File: src/rtl/control_pkg.sv
`default_nettype none
// ============================================================================
//  Module   : control_pkg
//  Brief    : Shared types and encodings for the registered RV32 control pipe
//  Revision : 1.0  initial release
// ============================================================================
package control_pkg;

    typedef enum logic [3:0] {
        ALU_AND   = 4'b0000,
        ALU_OR    = 4'b0001,
        ALU_XOR   = 4'b0010,
        ALU_ADD   = 4'b0011,
        ALU_SUB   = 4'b0100,
        ALU_MUL   = 4'b0101,
        ALU_MULH  = 4'b0110,
        ALU_MULHU = 4'b0111,
        ALU_SLL   = 4'b1000,
        ALU_SRL   = 4'b1001,
        ALU_SRA   = 4'b1010,
        ALU_SLT   = 4'b1100,
        ALU_SLTU  = 4'b1101
    } aluop_e;

    typedef enum logic [1:0] {
        REG_CSR = 2'b00,
        REG_LUI = 2'b01,
        REG_ALU = 2'b10,
        REG_PC4 = 2'b11
    } regsel_e;

    typedef enum logic [0:0] {
        RUN      = 1'b0,
        MUL_WAIT = 1'b1
    } state_e;

    localparam int         GPIO_MAX      = 8;

    localparam logic [6:0] OP_R          = 7'h33;
    localparam logic [6:0] OP_I          = 7'h13;
    localparam logic [6:0] OP_LUI        = 7'h37;
    localparam logic [6:0] OP_JAL        = 7'h6F;
    localparam logic [6:0] OP_JALR       = 7'h67;
    localparam logic [6:0] OP_BRANCH     = 7'h63;
    localparam logic [6:0] OP_SYSTEM     = 7'h73;

    localparam logic [6:0] F7_BASE       = 7'h00;
    localparam logic [6:0] F7_ALT        = 7'h20;
    localparam logic [6:0] F7_MULDIV     = 7'h01;
    localparam logic [2:0] F3_CSRRW      = 3'b001;

    localparam logic [11:0] CSR_SW        = 12'hF00;
    localparam logic [11:0] CSR_GPIO_BASE = 12'hF02;

    // EX-stage control bundle; gpio_we is sized for the largest channel count
    typedef struct packed {
        logic                valid;
        aluop_e              aluop;
        logic                alusrc;
        regsel_e             regsel;
        logic                regwrite;
        logic [GPIO_MAX-1:0] gpio_we;
        logic                illegal;
    } ctrl_t;

    localparam ctrl_t CTRL_BUBBLE = '{
        valid:    1'b0,
        aluop:    ALU_ADD,
        alusrc:   1'b1,
        regsel:   REG_ALU,
        regwrite: 1'b0,
        gpio_we:  '0,
        illegal:  1'b0
    };

endpackage
`default_nettype wire

File: src/rtl/control_pipe_if.sv
`default_nettype none
// ============================================================================
//  Module   : control_pipe_if
//  Brief    : Decode-side instruction feed and EX-stage control outputs
//  Revision : 1.0  initial release
// ============================================================================
interface control_pipe_if #(
    parameter int NUM_GPIO = 2
);
    logic                instr_valid;
    logic [31:0]         instr;
    logic                flush;
    logic                stall_F;
    logic                ex_valid;
    logic [3:0]          aluop;
    logic                alusrc;
    logic [1:0]          regsel;
    logic                regwrite;
    logic [NUM_GPIO-1:0] gpio_we;
    logic                illegal;

    modport master (
        output instr_valid, instr, flush,
        input  stall_F, ex_valid, aluop, alusrc, regsel, regwrite, gpio_we, illegal
    );

    modport slave (
        input  instr_valid, instr, flush,
        output stall_F, ex_valid, aluop, alusrc, regsel, regwrite, gpio_we, illegal
    );
endinterface
`default_nettype wire

File: src/rtl/control_pipe_decode.sv
`default_nettype none
// ============================================================================
//  Module   : control_decode
//  Brief    : Combinational RV32 instruction -> EX control bundle decoder
//  Revision : 1.0  initial release
// ============================================================================
module control_decode
    import control_pkg::*;
#(
    parameter int NUM_GPIO = 2
) (
    input  wire logic [31:0] instr,
    output ctrl_t            ctrl,
    output logic             is_mul,
    output logic             illegal
);

    logic [6:0]  w_opcode;
    logic [2:0]  w_funct3;
    logic [6:0]  w_funct7;
    logic [11:0] w_csr;
    logic        w_legal;
    logic        w_unused_fields;

    assign w_opcode        = instr[6:0];
    assign w_funct3        = instr[14:12];
    assign w_funct7        = instr[31:25];
    assign w_csr           = instr[31:20];
    assign w_unused_fields = ^{instr[19:15], instr[11:7]};
    assign illegal         = ctrl.illegal;

    // Decode opcode/funct fields; anything not recognised collapses to the illegal bundle
    always_comb begin
        ctrl       = CTRL_BUBBLE;
        ctrl.valid = 1'b1;
        is_mul     = 1'b0;
        w_legal    = 1'b0;
        case (w_opcode)
            OP_R: begin
                ctrl.alusrc   = 1'b0;
                ctrl.regwrite = 1'b1;
                w_legal       = 1'b1;
                case ({w_funct7, w_funct3})
                    {F7_BASE,   3'b000}: ctrl.aluop = ALU_ADD;
                    {F7_ALT,    3'b000}: ctrl.aluop = ALU_SUB;
                    {F7_BASE,   3'b001}: ctrl.aluop = ALU_SLL;
                    {F7_BASE,   3'b010}: ctrl.aluop = ALU_SLT;
                    {F7_BASE,   3'b011}: ctrl.aluop = ALU_SLTU;
                    {F7_BASE,   3'b100}: ctrl.aluop = ALU_XOR;
                    {F7_BASE,   3'b101}: ctrl.aluop = ALU_SRL;
                    {F7_ALT,    3'b101}: ctrl.aluop = ALU_SRA;
                    {F7_BASE,   3'b110}: ctrl.aluop = ALU_OR;
                    {F7_BASE,   3'b111}: ctrl.aluop = ALU_AND;
                    {F7_MULDIV, 3'b000}: begin ctrl.aluop = ALU_MUL;   is_mul = 1'b1; end
                    {F7_MULDIV, 3'b001}: begin ctrl.aluop = ALU_MULH;  is_mul = 1'b1; end
                    {F7_MULDIV, 3'b011}: begin ctrl.aluop = ALU_MULHU; is_mul = 1'b1; end
                    default:             w_legal = 1'b0;
                endcase
            end
            OP_I: begin
                ctrl.regwrite = 1'b1;
                w_legal       = 1'b1;
                case (w_funct3)
                    3'b000:  ctrl.aluop = ALU_ADD;
                    3'b111:  ctrl.aluop = ALU_AND;
                    3'b110:  ctrl.aluop = ALU_OR;
                    3'b100:  ctrl.aluop = ALU_XOR;
                    3'b001: begin
                        if (w_funct7 == F7_BASE) ctrl.aluop = ALU_SLL;
                        else                     w_legal    = 1'b0;
                    end
                    3'b101: begin
                        if (w_funct7 == F7_BASE)     ctrl.aluop = ALU_SRL;
                        else if (w_funct7 == F7_ALT) ctrl.aluop = ALU_SRA;
                        else                         w_legal    = 1'b0;
                    end
                    default: w_legal = 1'b0;
                endcase
            end
            OP_LUI: begin
                ctrl.regsel   = REG_LUI;
                ctrl.regwrite = 1'b1;
                w_legal       = 1'b1;
            end
            OP_JAL, OP_JALR: begin
                ctrl.regsel   = REG_PC4;
                ctrl.regwrite = 1'b1;
                ctrl.aluop    = ALU_SRA;
                w_legal       = 1'b1;
            end
            OP_BRANCH: begin
                ctrl.alusrc = 1'b0;
                w_legal     = 1'b1;
                case (w_funct3)
                    3'b000, 3'b001: ctrl.aluop = ALU_SUB;
                    3'b100, 3'b101: ctrl.aluop = ALU_SLT;
                    3'b110, 3'b111: ctrl.aluop = ALU_SLTU;
                    default:        w_legal    = 1'b0;
                endcase
            end
            OP_SYSTEM: begin
                if (w_funct3 == F3_CSRRW) begin
                    if (w_csr == CSR_SW) begin
                        ctrl.regsel   = REG_CSR;
                        ctrl.regwrite = 1'b1;
                        w_legal       = 1'b1;
                    end
                    for (int k = 0; k < NUM_GPIO; k++) begin
                        if (w_csr == CSR_GPIO_BASE + 12'(k)) begin
                            ctrl.gpio_we[k] = 1'b1;
                            w_legal         = 1'b1;
                        end
                    end
                end
            end
            default: w_legal = 1'b0;
        endcase
        if (!w_legal) begin
            ctrl         = CTRL_BUBBLE;
            ctrl.valid   = 1'b1;
            ctrl.illegal = 1'b1;
            is_mul       = 1'b0;
        end
    end

endmodule
`default_nettype wire

File: src/rtl/control_pipe.sv
`default_nettype none
// ============================================================================
//  Module   : control_pipe
//  Brief    : Registered EX-stage control with multiply wait FSM and flush
//  Revision : 1.0  initial release
// ============================================================================
module control_pipe
    import control_pkg::*;
#(
    parameter int MUL_LAT  = 3,
    parameter int NUM_GPIO = 2
) (
    input  wire logic   clk,
    input  wire logic   rst,
    control_pipe_if.slave bus
);

    localparam int              CNT_W    = $clog2(MUL_LAT + 1);
    localparam logic [CNT_W-1:0] CNT_LOAD = CNT_W'(MUL_LAT - 1);
    localparam logic [CNT_W-1:0] CNT_ONE  = CNT_W'(1);

    state_e           r_state, w_state_n;
    logic [CNT_W-1:0] r_cnt,   w_cnt_n;
    ctrl_t            r_ctrl,  w_ctrl_n;
    ctrl_t            w_dec;
    logic             w_is_mul;
    logic             w_dec_illegal;
    logic             w_unused_dec;

    assign w_unused_dec = w_dec_illegal;

    control_decode #(
        .NUM_GPIO (NUM_GPIO)
    ) u_decode (
        .instr   (bus.instr),
        .ctrl    (w_dec),
        .is_mul  (w_is_mul),
        .illegal (w_dec_illegal)
    );

    // State, countdown and EX control register
    always_ff @(posedge clk) begin
        if (rst) begin
            r_state <= RUN;
            r_cnt   <= '0;
            r_ctrl  <= CTRL_BUBBLE;
        end else begin
            r_state <= w_state_n;
            r_cnt   <= w_cnt_n;
            r_ctrl  <= w_ctrl_n;
        end
    end

    // Next state: accept/bubble in RUN, hold and count down while a multiply occupies EX
    always_comb begin
        w_state_n = r_state;
        w_cnt_n   = r_cnt;
        w_ctrl_n  = r_ctrl;
        case (r_state)
            RUN: begin
                if (bus.flush || !bus.instr_valid) begin
                    w_ctrl_n = CTRL_BUBBLE;
                end else begin
                    w_ctrl_n = w_dec;
                    if (w_is_mul && (MUL_LAT > 1)) begin
                        w_ctrl_n.regwrite = 1'b0;
                        w_cnt_n           = CNT_LOAD;
                        w_state_n         = MUL_WAIT;
                    end
                end
            end
            MUL_WAIT: begin
                if (bus.flush) begin
                    w_ctrl_n  = CTRL_BUBBLE;
                    w_cnt_n   = '0;
                    w_state_n = RUN;
                end else begin
                    if (r_cnt == CNT_ONE) begin
                        w_ctrl_n.regwrite = 1'b1;
                        w_state_n         = RUN;
                    end
                    if (r_cnt != '0) begin
                        w_cnt_n = r_cnt - CNT_ONE;
                    end
                end
            end
            default: begin
                w_ctrl_n  = CTRL_BUBBLE;
                w_cnt_n   = '0;
                w_state_n = RUN;
            end
        endcase
    end

    assign bus.stall_F  = (r_state == MUL_WAIT);
    assign bus.ex_valid = r_ctrl.valid;
    assign bus.aluop    = r_ctrl.aluop;
    assign bus.alusrc   = r_ctrl.alusrc;
    assign bus.regsel   = r_ctrl.regsel;
    assign bus.regwrite = r_ctrl.regwrite;
    assign bus.gpio_we  = r_ctrl.gpio_we[NUM_GPIO-1:0];
    assign bus.illegal  = r_ctrl.illegal;

    if (NUM_GPIO < GPIO_MAX) begin : g_unused_gpio
        logic w_unused_gpio;
        assign w_unused_gpio = ^r_ctrl.gpio_we[GPIO_MAX-1:NUM_GPIO];
    end

endmodule
`default_nettype wire
File: src/flat_wrapper.sv
// flat-port wrapper written by rule: the top's interface ports become plain ports
module control_pipe_flat import control_pkg::*;
#(
    parameter int MUL_LAT  = 3,
    parameter int NUM_GPIO = 2
)
  (clk, rst, bus_instr_valid, bus_instr, bus_flush, bus_stall_F, bus_ex_valid, bus_aluop, bus_alusrc, bus_regsel, bus_regwrite, bus_gpio_we, bus_illegal);
  control_pipe_if #(.NUM_GPIO(NUM_GPIO)) bus_i ();
  input  wire logic clk;
  input  wire logic rst;
  input wire logic [$bits(bus_i.instr_valid)-1:0] bus_instr_valid;
  input wire logic [$bits(bus_i.instr)-1:0] bus_instr;
  input wire logic [$bits(bus_i.flush)-1:0] bus_flush;
  output wire logic [$bits(bus_i.stall_F)-1:0] bus_stall_F;
  output wire logic [$bits(bus_i.ex_valid)-1:0] bus_ex_valid;
  output wire logic [$bits(bus_i.aluop)-1:0] bus_aluop;
  output wire logic [$bits(bus_i.alusrc)-1:0] bus_alusrc;
  output wire logic [$bits(bus_i.regsel)-1:0] bus_regsel;
  output wire logic [$bits(bus_i.regwrite)-1:0] bus_regwrite;
  output wire logic [$bits(bus_i.gpio_we)-1:0] bus_gpio_we;
  output wire logic [$bits(bus_i.illegal)-1:0] bus_illegal;
  assign bus_i.instr_valid = bus_instr_valid;
  assign bus_i.instr = bus_instr;
  assign bus_i.flush = bus_flush;
  assign bus_stall_F = bus_i.stall_F;
  assign bus_ex_valid = bus_i.ex_valid;
  assign bus_aluop = bus_i.aluop;
  assign bus_alusrc = bus_i.alusrc;
  assign bus_regsel = bus_i.regsel;
  assign bus_regwrite = bus_i.regwrite;
  assign bus_gpio_we = bus_i.gpio_we;
  assign bus_illegal = bus_i.illegal;
  control_pipe #(.MUL_LAT(MUL_LAT), .NUM_GPIO(NUM_GPIO)) u_core (.clk(clk), .rst(rst), .bus(bus_i));
endmodule
File: config.mk
export PLATFORM = ihp-sg13g2
export DESIGN_NAME = control_pipe_flat
export DESIGN_NICKNAME = d
export VERILOG_FILES = /design/src/rtl/control_pkg.sv /design/src/rtl/control_pipe_if.sv /design/src/rtl/control_pipe_decode.sv /design/src/rtl/control_pipe.sv /design/src/flat_wrapper.sv
export SDC_FILE = /design/constraint.sdc
export NUM_CORES = 1
export LEC_CHECK = 0
export ABC_AREA = 0
export BUFFER_PORTS_ARGS = -buffer_cell sg13g2_buf_2
export CAP_MARGIN = 20
export CELL_PAD_IN_SITES_DETAIL_PLACEMENT = 1
export CELL_PAD_IN_SITES_GLOBAL_PLACEMENT = 1
export CORE_MARGIN = 25
export CORE_UTILIZATION = 41
export DETAILED_ROUTE_END_ITERATION = 10
export PLACE_DENSITY_LB_ADDON = 0.2
export SYNTH_ARGS = -nofsm -noshare
export SYNTH_HDL_FRONTEND = slang
export SYNTH_SLANG_ARGS = --single-unit
File: constraint.sdc
create_clock -name clk -period 1.82 [get_ports clk]
set_input_delay 0.273 -clock clk [delete_from_list [all_inputs] [get_ports clk]]
set_output_delay 0.273 -clock clk [all_outputs]
set_load 0.005 [all_outputs]
File: ihp-sg13g2_excerpts/config.mk
# Excerpt of ihp-sg13g2/config.mk
# The design's config.mk overrides what is set with ?=.
export DONT_USE_CELLS += \
sg13g2_lgcp_1 \
sg13g2_sighold \
sg13g2_slgcp_1 \
sg13g2_dfrbp_2
export MIN_ROUTING_LAYER    ?= Metal2
export MAX_ROUTING_LAYER    ?= Metal5
File: ihp-sg13g2_excerpts/tech.lef
# Excerpt of ihp-sg13g2/lef/sg13g2_tech.lef
LAYER Metal2
  TYPE ROUTING ;
  DIRECTION VERTICAL ;
  PITCH 0.48 ;
  WIDTH 0.20 ;
END Metal2
LAYER Metal3
  TYPE ROUTING ;
  DIRECTION HORIZONTAL ;
  PITCH 0.42 ;
  WIDTH 0.20 ;
END Metal3
LAYER Metal4
  TYPE ROUTING ;
  DIRECTION VERTICAL ;
  PITCH 0.48 ;
  WIDTH 0.20 ;
END Metal4
LAYER Metal5
  TYPE ROUTING ;
  DIRECTION HORIZONTAL ;
  PITCH 0.42 ;
  WIDTH 0.20 ;
END Metal5
# Excerpt of ihp-sg13g2/lef/sg13g2_stdcell.lef
SITE CoreSite
  CLASS CORE ;
  SIZE 0.48 BY 3.78 ;
END CoreSite
File: ihp-sg13g2_excerpts/setRC.tcl
# Excerpt of ihp-sg13g2/setRC.tcl
# Resistance in kohm and capacitance in pF, per um of wire. Final timing uses extracted values instead.
set_layer_rc -layer Metal2 -resistance 2.53519E-03 -capacitance 1.69121E-04
set_layer_rc -layer Metal3 -resistance 1.54329E-03 -capacitance 1.82832E-04
set_layer_rc -layer Metal4 -resistance 6.31424E-04 -capacitance 1.66454E-04
set_layer_rc -layer Metal5 -resistance 6.84051E-04 -capacitance 8.57431E-05
set_wire_rc -signal -resistance 2.07259E-03 -capacitance 1.73072E-04
set_wire_rc -clock -resistance 2.48603E-03 -capacitance 1.44812E-04
File: ihp-sg13g2_excerpts/cells.lib
/* An excerpt, not the whole library; the values are those that the flow read. It holds, for a
   selection of cell families, the type with the most total area after synthesis of the first run.
   It also covers part of the worst setup path after synthesis of the first run. Delay tables are
   given for some arcs of that path, cut to the rows and columns near its slews and loads. Of an
   arc's conditions, only those that set its delay on the path are kept. The other tables are
   samples, cut to their first index points. Other cells, attributes and tables are omitted. */
/* ihp-sg13g2/lib/sg13g2_stdcell_typ_1p20V_25C.lib */
library (sg13g2_stdcell_typ_1p20V_25C) {
  delay_model : table_lookup;
  capacitive_load_unit (1,pf);
  leakage_power_unit : "1pW";
  time_unit : "1ns";
  voltage_unit : "1V";
  nom_temperature : 25;
  nom_voltage : 1.2;
  operating_conditions (sg13g2_stdcell_typ_1p20V_25C) {
    process : 1;
    temperature : 25;
    voltage : 1.2;
  }
  lu_table_template (TIMING_DELAY_7x7ds1) {
    variable_1 : input_net_transition;
    variable_2 : total_output_net_capacitance;
  }
  power_lut_template (passive_POWER_7x1ds1) {
    variable_1 : input_transition_time;
  }
  cell (sg13g2_a21oi_1) {
    area : 9.072;
    cell_leakage_power : 114.477;
    pin (Y) {
      direction : "output";
      function : "!((A1*A2)+B1)";
    }
    pin (A1) {
      direction : "input";
      capacitance : 0.00301392;
    }
    pin (A2) {
      direction : "input";
      capacitance : 0.00304949;
    }
    pin (B1) {
      direction : "input";
      capacitance : 0.00287829;
    }
  }
  cell (sg13g2_a221oi_1) {
    area : 14.5152;
    pin (Y) {
      direction : "output";
      function : "!((A1*A2)+(B1*B2)+C1)";
      timing () {
        related_pin : "B2";
        timing_sense : negative_unate;
        timing_type : combinational;
        when : "(A1 * !A2 * B1 * !C1)";
        cell_rise (TIMING_DELAY_7x7ds1) {
          index_1 ("0.0186, 0.0966, 0.174");
          index_2 ("0.001, 0.0234, 0.039");
          values ( \
            "0.107336, 0.3069, 0.444153", \
            "0.136267, 0.33759, 0.475176", \
            "0.157489, 0.364341, 0.502094" \
          );
        }
      }
    }
    pin (A1) {
      direction : "input";
      capacitance : 0.00296655;
    }
    pin (A2) {
      direction : "input";
      capacitance : 0.00300247;
    }
    pin (B1) {
      direction : "input";
      capacitance : 0.00292453;
    }
    pin (B2) {
      direction : "input";
      capacitance : 0.00302059;
    }
    pin (C1) {
      direction : "input";
      capacitance : 0.0028559;
    }
  }
  cell (sg13g2_and4_1) {
    area : 14.5152;
    pin (X) {
      direction : "output";
      function : "(A*B*C*D)";
      timing () {
        related_pin : "C";
        timing_sense : positive_unate;
        timing_type : combinational;
        cell_rise (TIMING_DELAY_7x7ds1) {
          index_1 ("0.0186, 0.0966");
          index_2 ("0.001, 0.0234");
          values ( \
            "0.135677, 0.218892", \
            "0.163985, 0.247489" \
          );
        }
      }
    }
    pin (A) {
      direction : "input";
      capacitance : 0.00236977;
    }
    pin (B) {
      direction : "input";
      capacitance : 0.00249579;
    }
    pin (C) {
      direction : "input";
      capacitance : 0.00249119;
    }
    pin (D) {
      direction : "input";
      capacitance : 0.00249915;
    }
  }
  cell (sg13g2_dfrbpq_1) {
    area : 48.9888;
    cell_leakage_power : 510.516;
    pin (Q) {
      direction : "output";
      function : "IQ";
    }
    pin (CLK) {
      direction : "input";
      capacitance : 0.00276968;
      internal_power () {
        rise_power (passive_POWER_7x1ds1) {
          index_1 ("0.0186, 0.0966");
          values ( \
            "0.0110468, 0.0106605" \
          );
        }
      }
    }
    pin (D) {
      direction : "input";
      capacitance : 0.00141962;
    }
    pin (RESET_B) {
      direction : "input";
      capacitance : 0.00508666;
    }
    ff (IQ,IQN) {
      clear : "RESET_B'";
      clocked_on : "CLK";
      next_state : "D";
    }
  }
  cell (sg13g2_nand2_1) {
    area : 7.2576;
    cell_leakage_power : 81.2456;
    pin (Y) {
      direction : "output";
      function : "!(A*B)";
    }
    pin (A) {
      direction : "input";
      capacitance : 0.00288593;
    }
    pin (B) {
      direction : "input";
      capacitance : 0.00297812;
    }
  }
  cell (sg13g2_nand3_1) {
    area : 9.072;
    pin (Y) {
      direction : "output";
      function : "!(A*B*C)";
      timing () {
        related_pin : "C";
        timing_sense : negative_unate;
        timing_type : combinational;
        cell_fall (TIMING_DELAY_7x7ds1) {
          index_1 ("0.0186, 0.0966, 0.174");
          index_2 ("0.001, 0.0234");
          values ( \
            "0.0571511, 0.192513", \
            "0.0828929, 0.223763", \
            "0.099889, 0.250183" \
          );
        }
      }
    }
    pin (A) {
      direction : "input";
      capacitance : 0.00287977;
    }
    pin (B) {
      direction : "input";
      capacitance : 0.00300949;
    }
    pin (C) {
      direction : "input";
      capacitance : 0.00297917;
    }
  }
  cell (sg13g2_nor2b_2) {
    area : 12.7008;
    pin (Y) {
      direction : "output";
      function : "!(A+!B_N)";
      timing () {
        related_pin : "B_N";
        timing_sense : positive_unate;
        timing_type : combinational;
        cell_rise (TIMING_DELAY_7x7ds1) {
          index_1 ("0.0186, 0.0966, 0.174");
          index_2 ("0.001, 0.0468");
          values ( \
            "0.0785573, 0.213982", \
            "0.116584, 0.252127", \
            "0.14183, 0.278166" \
          );
        }
      }
    }
    pin (A) {
      direction : "input";
      capacitance : 0.00567165;
    }
    pin (B_N) {
      direction : "input";
      capacitance : 0.00268047;
    }
  }
}
The excerpt's cells in the synthesized netlist of the first run

Cells by type:

| cell                          | count | total area (µm²) |
|---|---|---|
| dfrbpq_1                      | 15    | 734.8 |
| a21oi_1                       | 19    | 172.4 |
| nand2_1                       | 19    | 137.9 |
| a221oi_1                      | 4     | 58.1 |
| and4_1                        | 4     | 58.1 |
| nand3_1                       | 6     | 54.4 |
| nor2b_2                       | 2     | 25.4 |
| types not in the excerpt (22) | 109   | 1,034.0 |
| all cells                     | 178   | 2,275.0 |

Cell delays on the worst setup path before layout of the first run

Ideal clock, no wire load.

Path kind: input to register
Input arrival: 0.2730 ns

Arc by arc:

| cell     | timing arc | transitions  | input slew (ns) | load capacitance (pF) | arc delay (ns) | arrival at the output (ns) |
|---|---|---|---|---|---|---|
| nor2b_2  | B_N to Y   | rise to rise | 0.0000          | 0.0143                | 0.1088         | 0.3818 |
| and4_1   | C to X     | rise to rise | 0.0767          | 0.0025                | 0.1625         | 0.5443 |
| and4_1   | C to X     | rise to rise | 0.0373          | 0.0124                | 0.1849         | 0.7292 |
| nand3_1  | C to Y     | rise to fall | 0.0753          | 0.0059                | 0.1063         | 0.8355 |
| a221oi_1 | B2 to Y    | fall to rise | 0.0758          | 0.0028                | 0.1452         | 0.9806 |
| a21o_1   | A2 to X    | rise to rise | 0.1078          | 0.0014                | 0.1227         | 1.1034 |

Arrival: 1.1034 ns
Data required time: 1.7032 ns
Path slack: 0.5998 ns

==> results by group, run 1 <==
Run status
  – Status: finished, final reports clean

Synthesis
  – Synthesized netlist cell count: 178
  – Yosys Warn Count: 1
  – Syn avg cell area: 12.8 µm²
  – Netlist cell types: 29
  – Post-synth top area share: 32.3%
  – Flops & latches, synth: 15
  – Top post-synthesis cells by area: dfrbpq_1, a21oi_1, nand2_1
  – Biggest area consumer among synthesized cells: dfrbpq_1
  – Synth Cell Area: 0.00228 mm²
  – Seq/Total Area, Yosys: 32.3%

Global route
  – Grt ovf: 0
  – Number of global-route vias before repair: 1497
  – Largest net degree at the start of global routing: 9
  – First-pass GRT wire length: 9550 µm
  – Antenna violations before repair: 0
  – Tot GR Track Use: 5.40%

Drt
  – DRC: 0
  – Antenna Nets Post-Route: 0
  – DR vias/cell: 6.07
  – WL per Instance: 24.9 µm
  – Vias: 1433
  – DR iter-0 viols: 114
  – Drt first pass iters: 4
  – WL final: 5880 µm

Floorplan
  – FP Rows: 19
  – IO Pins: 49
  – Die Y: 124 µm
  – Die Area: 0.0155 mm²
  – Total core area: 0.00531 mm²
  – Die width: 124 µm
  – Tap Cells: 0
  – Initial Utilization: 42.9%

Power
  – Cell leakage power: 138 nW
  – Power per cell area: 252 mW/mm²
  – Worst IR Drop VDD: 0.000679 V

Placed design
  – Dpl hpwl: 5020 µm
  – Post-DP Area: 0.00272 mm²
  – Input/output buffers: 38
  – Routability Congestion: 0.490

Cells and area
  – Most frequent cells in the layout: buf_2, nand2_1, a21oi_1
  – Area delta synth->final: 22.8%
  – Fillers: 425
  – Fin nets: 273
  – Final Cell Area: 0.00279 mm²
  – Ant diodes: 0
  – Share of cells above drive strength 1: 21.2%
  – Most common cell after layout, fill and taps aside: buf_2

Setup path
  – Worst setup path category: primary input to register
  – CP Max Fanout: 6
  – Req. time, crit path: 1890 ps
  – Reg2Reg Depth: 4
  – R2R setup slack: 860 ps
  – Arr. time, crit path: 1380 ps
  – Critical Path End Type: register
  – Startpoint types: primary input

Clock tree
  – Total CTS buffers: 5
  – Clk Latency, worst-skew pair: 180 ps
  – H-tree depth: 2
  – Hold buffer count at cts: 0
  – Clock Pin Slew Worst Setup and Hold Paths: 40 ps
  – Post-CTS Setup Inserts: 0
  – Clock tree sinks: 15
  – CTS tree: done
  – Clock Tree Buf Depth: 2
  – Clock root buffer: buf_4
  – CTS-repair resized insts: 0

STA
  – F_max: 761 MHz
  – Period utilization: 72.2%
  – Final setup skew: 3.78 ps
  – Rel. slew slack: 88.7%
  – Setup_tns: 0 ps
  – RSZ-0062 raised after global routing: no
  – Max-fanout violation count: 0
  – Slew Limit Fails: 0
  – Min Clock Period, post-route: 1310 ps
  – Setup violations, final: 0
  – Slew @ Worst Pin: 283 ps
  – Final hold vios: 0

Flow run
  – Max Cap Viol: 0

Hold path
  – Hold Path Stages: 2
  – Worst min path class: primary input to register
## routing by layer
| layer | global-route usage [%] | routed length, µm |
|---|---|---|
| Metal2 | 15.2 | 3390 |
| Metal4 | 0.178 | 207 |
| Metal3 | 7.25 | 2280 |
| Metal5 | 0 | 0 |
## cell usage after synthesis (all sizes together)
cell type and number:
buf 8, a21oi 19, nor2 14, and4 4, o21ai 11, a21o 4, tiehi 1, nor3 7
or2 3, nor2b 10, dfrbpq 15, and2 7, and3 1, xor2 2, a22oi 6, a221oi 4
nand3b 1, nand2b 4, nand4 6, or4 3, nor4 9, nand3 6, nand2 19, inv 14
## critical path, stage by stage
cell,delay [ps]
buf_2,80
nor2b_2,160
and4_1,180
and4_1,220
nand3_1,150
a221oi_1,180
a21o_1,130
## layout make-up
cell class / count / area, µm² / share of cell area [%]
Clock inverter: 1 / 5.44 / 0.195
Sequential cell: 15 / 735 / 26.3
Inverter: 14 / 76.2 / 2.73
Clock buffer: 5 / 72.6 / 2.60
Timing Repair Buffer: 46 / 403 / 14.4
Tie cell: 15 / 109 / 3.90
Multi-Input combinational cell: 140 / 1390 / 49.9
## power breakdown
part,internal (mW),switching (mW)
Clock,0.102,0.0751
Sequential,0.435,0.000568
Combinational,0.0354,0.0545
## metrics by stage
step	utilization [%]	hold WS, ps	std cells	worst slack, ps	power (mW)
5_1_grt	52.6	213	236	430	0.730
4_1_cts	52.6	212	236	497	0.707
3_5_place_dp	51.2	283	230	314	0.529
6_report	52.6	216	236	506	0.703
2_1_floorplan	-	270	192	600	0.489
3_3_place_gp	51.2	278	230	328	0.525
## flip-flops by register name, indices dropped and copies added (netlist names)
register	cells
u_core.bus.aluop	4
u_core.bus.alusrc	1
u_core.bus.ex_valid	1
u_core.bus.gpio_we	2
u_core.bus.illegal	1
u_core.bus.regsel	2
u_core.bus.regwrite	1
u_core.bus.stall_F	1
u_core.r_cnt	2
## cell families after synthesis
logic type,Yosys count,share of synthesized area [%]
buffers and inverters,22,6.14
DFF,15,32.3
AOI/OAI and AO/OA,44,19.6
xor gates and xnor gates,2,1.28
other,1,0.319
and+or+nand+nor,94,40.4
## worst paths after layout
| path | start | endpoint |
|---|---|---|
| worst max-delay path | bus_instr[12] | u_core.bus.regwrite |
| worst max register to register | u_core.bus.stall_F | u_core.bus.regsel[1] |
| worst min-delay path | rst | u_core.bus.gpio_we[1] |
| worst min register to register | u_core.bus.illegal | u_core.bus.illegal |
No activity file was read; power rests on OpenSTA's default activity.
==> run 2: changes to the inputs <==
--- a/config.mk
+++ b/config.mk
@@ -5,13 +5,13 @@
 export SDC_FILE = /design/constraint.sdc
 export NUM_CORES = 1
 export LEC_CHECK = 0
-export ABC_AREA = 0
+export ABC_AREA = 1
 export BUFFER_PORTS_ARGS = -buffer_cell sg13g2_buf_2
 export CAP_MARGIN = 20
 export CELL_PAD_IN_SITES_DETAIL_PLACEMENT = 1
 export CELL_PAD_IN_SITES_GLOBAL_PLACEMENT = 1
 export CORE_MARGIN = 25
-export CORE_UTILIZATION = 41
+export CORE_UTILIZATION = 37
 export DETAILED_ROUTE_END_ITERATION = 10
 export PLACE_DENSITY_LB_ADDON = 0.2
 export SYNTH_ARGS = -nofsm -noshare
==> constraint.sdc (replaced) <==
create_clock -name clk -period 1.3 [get_ports clk]
set_input_delay 0.195 -clock clk [delete_from_list [all_inputs] [get_ports clk]]
set_output_delay 0.195 -clock clk [all_outputs]
set_load 0.005 [all_outputs]
==> results by group, run 2 <==
Run status
  – Status: finished, final reports clean (unchanged)

Flow run
  – Max Cap Viol: 0 (unchanged)

Setup path
  – Reg2Reg Depth: 6 (was 4)
  – WP buf/inv: 3 (was 1)
  – RR Endpoint: u_core.r_cnt[1] (was u_core.bus.regsel[1])
  – CP peak stage delay: 140 ps (was 220 ps)
  – R2R setup slack: 380 ps (was 860 ps)
  – Startpoint types: primary input (unchanged)
  – Worst setup path category: primary input to register (unchanged)
  – R2R Path Start: u_core.bus.stall_F (unchanged)
  – Critical Path End Type: register (unchanged)
  – Arr. time, crit path: 1210 ps (was 1380 ps)
  – Slowest cell on crit path: nand3_1 (was and4_1)
  – Crit path max-delay family: simple AND/OR/NAND/NOR gates (unchanged)
  – Req. time, crit path: 1370 ps (was 1890 ps)
  – CP Max Fanout: 6 (unchanged)
  – CP dominant cell by count: nand2_1 (was and4_1)
  – CP Cell Sequence: buf_2, nor2_1, nand3_1, buf_8, nor2_2, inv_2, nor3_1, nor2_1, nand3_1, nand2_1, nand2_1, nand2_1, nand2_1, nand2_1 (was buf_2, nor2b_2, and4_1, and4_1, nand3_1, a221oi_1, a21o_1)

Global route
  – Grt ovf: 0 (unchanged)
  – Antenna violations before repair: 0 (unchanged)
  – Tot GR Track Use: 5.04% (was 5.40%)
  – First-pass GRT wire length: 10100 µm (was 9550 µm)
  – Largest net degree at the start of global routing: 9 (unchanged)
  – Number of global-route vias before repair: 1721 (was 1497)

STA
  – Setup violations, final: 0 (unchanged)
  – Worst hold margin: 194 ps (was 216 ps)
  – Final setup skew: 1.39 ps (was 3.78 ps)
  – Slew @ Worst Pin: 191 ps (was 283 ps)
  – F_max: 879 MHz
  – Min Clock Period, post-route: 1140 ps
  – Rel. slew slack: 92.4% (was 88.7%)
  – Period utilization: 87.5%
  – Final hold vios: 0 (unchanged)
  – Max-fanout violation count: 0 (unchanged)
  – RSZ-0062 raised after global routing: no (unchanged)
  – Slew Limit Fails: 0 (unchanged)

Floorplan
  – Die Area: 0.0169 mm² (was 0.0155 mm²)
  – Die Y: 130 µm (was 124 µm)
  – Initial Utilization: 39.6% (was 42.9%)
  – Total core area: 0.00599 mm² (was 0.00531 mm²)
  – Die width: 130 µm (was 124 µm)
  – Tap Cells: 0 (unchanged)
  – IO Pins: 49 (unchanged)
  – FP Rows: 20 (was 19)

Synthesis
  – Netlist cell types: 26 (was 29)
  – Synth top cells by count: nand2_1, nor2_1, inv_1 (was a21oi_1, nand2_1, dfrbpq_1)
  – Seq/Total Area, Yosys: 31.0% (was 32.3%)
  – Top post-synthesis cells by area: dfrbpq_1, nand2_1, nor2_1 (was dfrbpq_1, a21oi_1, nand2_1)
  – Yosys Warn Count: 1 (unchanged)
  – Post-synth top area share: 31.0% (was 32.3%)
  – Syn avg cell area: 11.1 µm² (was 12.8 µm²)
  – Synthesized netlist cell count: 213 (was 178)
  – Flops & latches, synth: 15 (unchanged)
  – Top_reg_cell synth: dfrbpq_1 (unchanged)
  – Most frequent cell after synthesis: nand2_1
  – Synth Cell Area: 0.00237 mm² (was 0.00228 mm²)
  – Biggest area consumer among synthesized cells: dfrbpq_1 (unchanged)

Drt
  – Wl on Metal2: 3320 µm (was 3390 µm)
  – DR vias/cell: 5.11 (was 6.07)
  – WL final: 6010 µm (was 5880 µm)
  – Routed wl Metal4: 35 µm (was 207 µm)
  – DRC: 0 (unchanged)
  – Highest routed layer: Metal4 (unchanged)
  – Vias: 1547 (was 1433)
  – WL per Instance: 19.8 µm (was 24.9 µm)
  – Antenna Nets Post-Route: 0 (unchanged)
  – DR iter-0 viols: 62 (was 114)
  – Drt first pass iters: 4 (unchanged)
  – Routed wl Metal3: 2650 µm (was 2280 µm)

Clock tree
  – Total CTS buffers: 5 (unchanged)
  – Clock Tree Buf Depth: 2 (unchanged)
  – Clk Latency, worst-skew pair: 180 ps (about the same)
  – H-tree depth: 2 (unchanged)
  – Clock root buffer: buf_4 (unchanged)
  – CTS tree: done (unchanged)
  – Clock tree sinks: 15 (unchanged)
  – Clock Pin Slew Worst Setup and Hold Paths: 40 ps (about the same)
  – Hold buffer count at cts: 0 (unchanged)

Cells and area
  – Fin nets: 340 (was 273)
  – Most common cell after layout, fill and taps aside: nand2_1 (was buf_2)
  – Number of flip-flops in the largest register: 4 (unchanged)
  – Area delta synth->final: 32.6% (was 22.8%)
  – Ant diodes: 0 (unchanged)
  – Most frequent cells in the layout: nand2_1, buf_2, buf_1 (was buf_2, nand2_1, a21oi_1)
  – Final Cell Area: 0.00314 mm² (was 0.00279 mm²)
  – Finished Layout Cells: 303 (was 236)
  – Share of cells above drive strength 1: 19.5% (was 21.2%)

Placed design
  – Placed cells: 297 (was 230)
  – Post-DP Area: 0.00306 mm² (was 0.00272 mm²)
  – Dpl hpwl: 5380 µm (was 5020 µm)
  – Input/output buffers: 38 (unchanged)
  – Routability Congestion: 0.520 (was 0.490)

Power
  – Worst IR Drop VDD: 0.00401 V (was 0.000679 V)
  – Power per cell area: 310 mW/mm² (was 252 mW/mm²)
  – Cell leakage power: 153 nW (was 138 nW)

Hold path
  – Hold Startpoint: rst (unchanged)
  – Hold Path Sink: u_core.bus.stall_F (was u_core.bus.gpio_we[1])
  – Hold Path Stages: 2 (unchanged)
  – Worst min path class: primary input to register (unchanged)
## run 2: per-stage QoR
step	power, mW	TNS [ps]	utilization (%)	setup WS [ps]
2_1_floorplan	0.668	0	-	133
3_3_place_gp	0.723	-5.94	51.1	-5.90
3_5_place_dp	0.726	-198	51.1	-61.5
4_1_cts	0.980	0	52.4	135
5_1_grt	1.02	0	52.5	22.5
6_report	0.974	0	52.5	162
## run 2: worst register-to-register path, stage delays in order (launching register included)
cell	delay, ps
dfrbpq_1	190
inv_1	60
nor2_1	170
o21ai_1	140
a21oi_1	100
o21ai_1	70
nor2_1	60
## run 2: cell type report
class	count	area [µm²]
repair buffers	74	631
tie cells	15	109
fillers	507	2840
clock inverters	1	5.44
clock buffers	5	72.6
flip-flops and latches	15	735
inverters	25	138
multi-input cells	168	1450
## run 2: cell families after synthesis
family	synth area share, %
flops	31.0
simple gates	46.6
other cells	0.306
compound gates	14.4
buf+inv	7.73
## run 2: power by group
part           internal, mW  switching [mW]
logic                0.0458          0.0641
registers             0.609        0.000874
clock network         0.143           0.111
total                 0.798           0.176
## run 2: how the worst max path moves through the flow
stage	endpoint	cells past startpoint	slack (ps)	startpoint
finish	u_core.bus.aluop[1]	14	160	bus_instr[29]
global route	u_core.bus.aluop[0]	14	20	bus_instr[29]
detailed placement	u_core.bus.alusrc	14	-60	bus_instr[29]
CTS	u_core.bus.alusrc	14	140	bus_instr[29]
global placement	u_core.bus.alusrc	14	-6	bus_instr[29]
floorplan	u_core.bus.alusrc	12	130	bus_instr[26]
## run 2: repair_timing
item,4_1_cts,5_1_grt
setup buffers,0,0
setup endpoints to repair,0,2
gates resized for setup,0,1
## run 2: per-layer routing
layer / up-vias / track usage (%)
Metal1: 870 / -
Metal2: 665 / 12.3
Metal3: 12 / 8.31
Metal4: 0 / 0
Metal5: - / 0
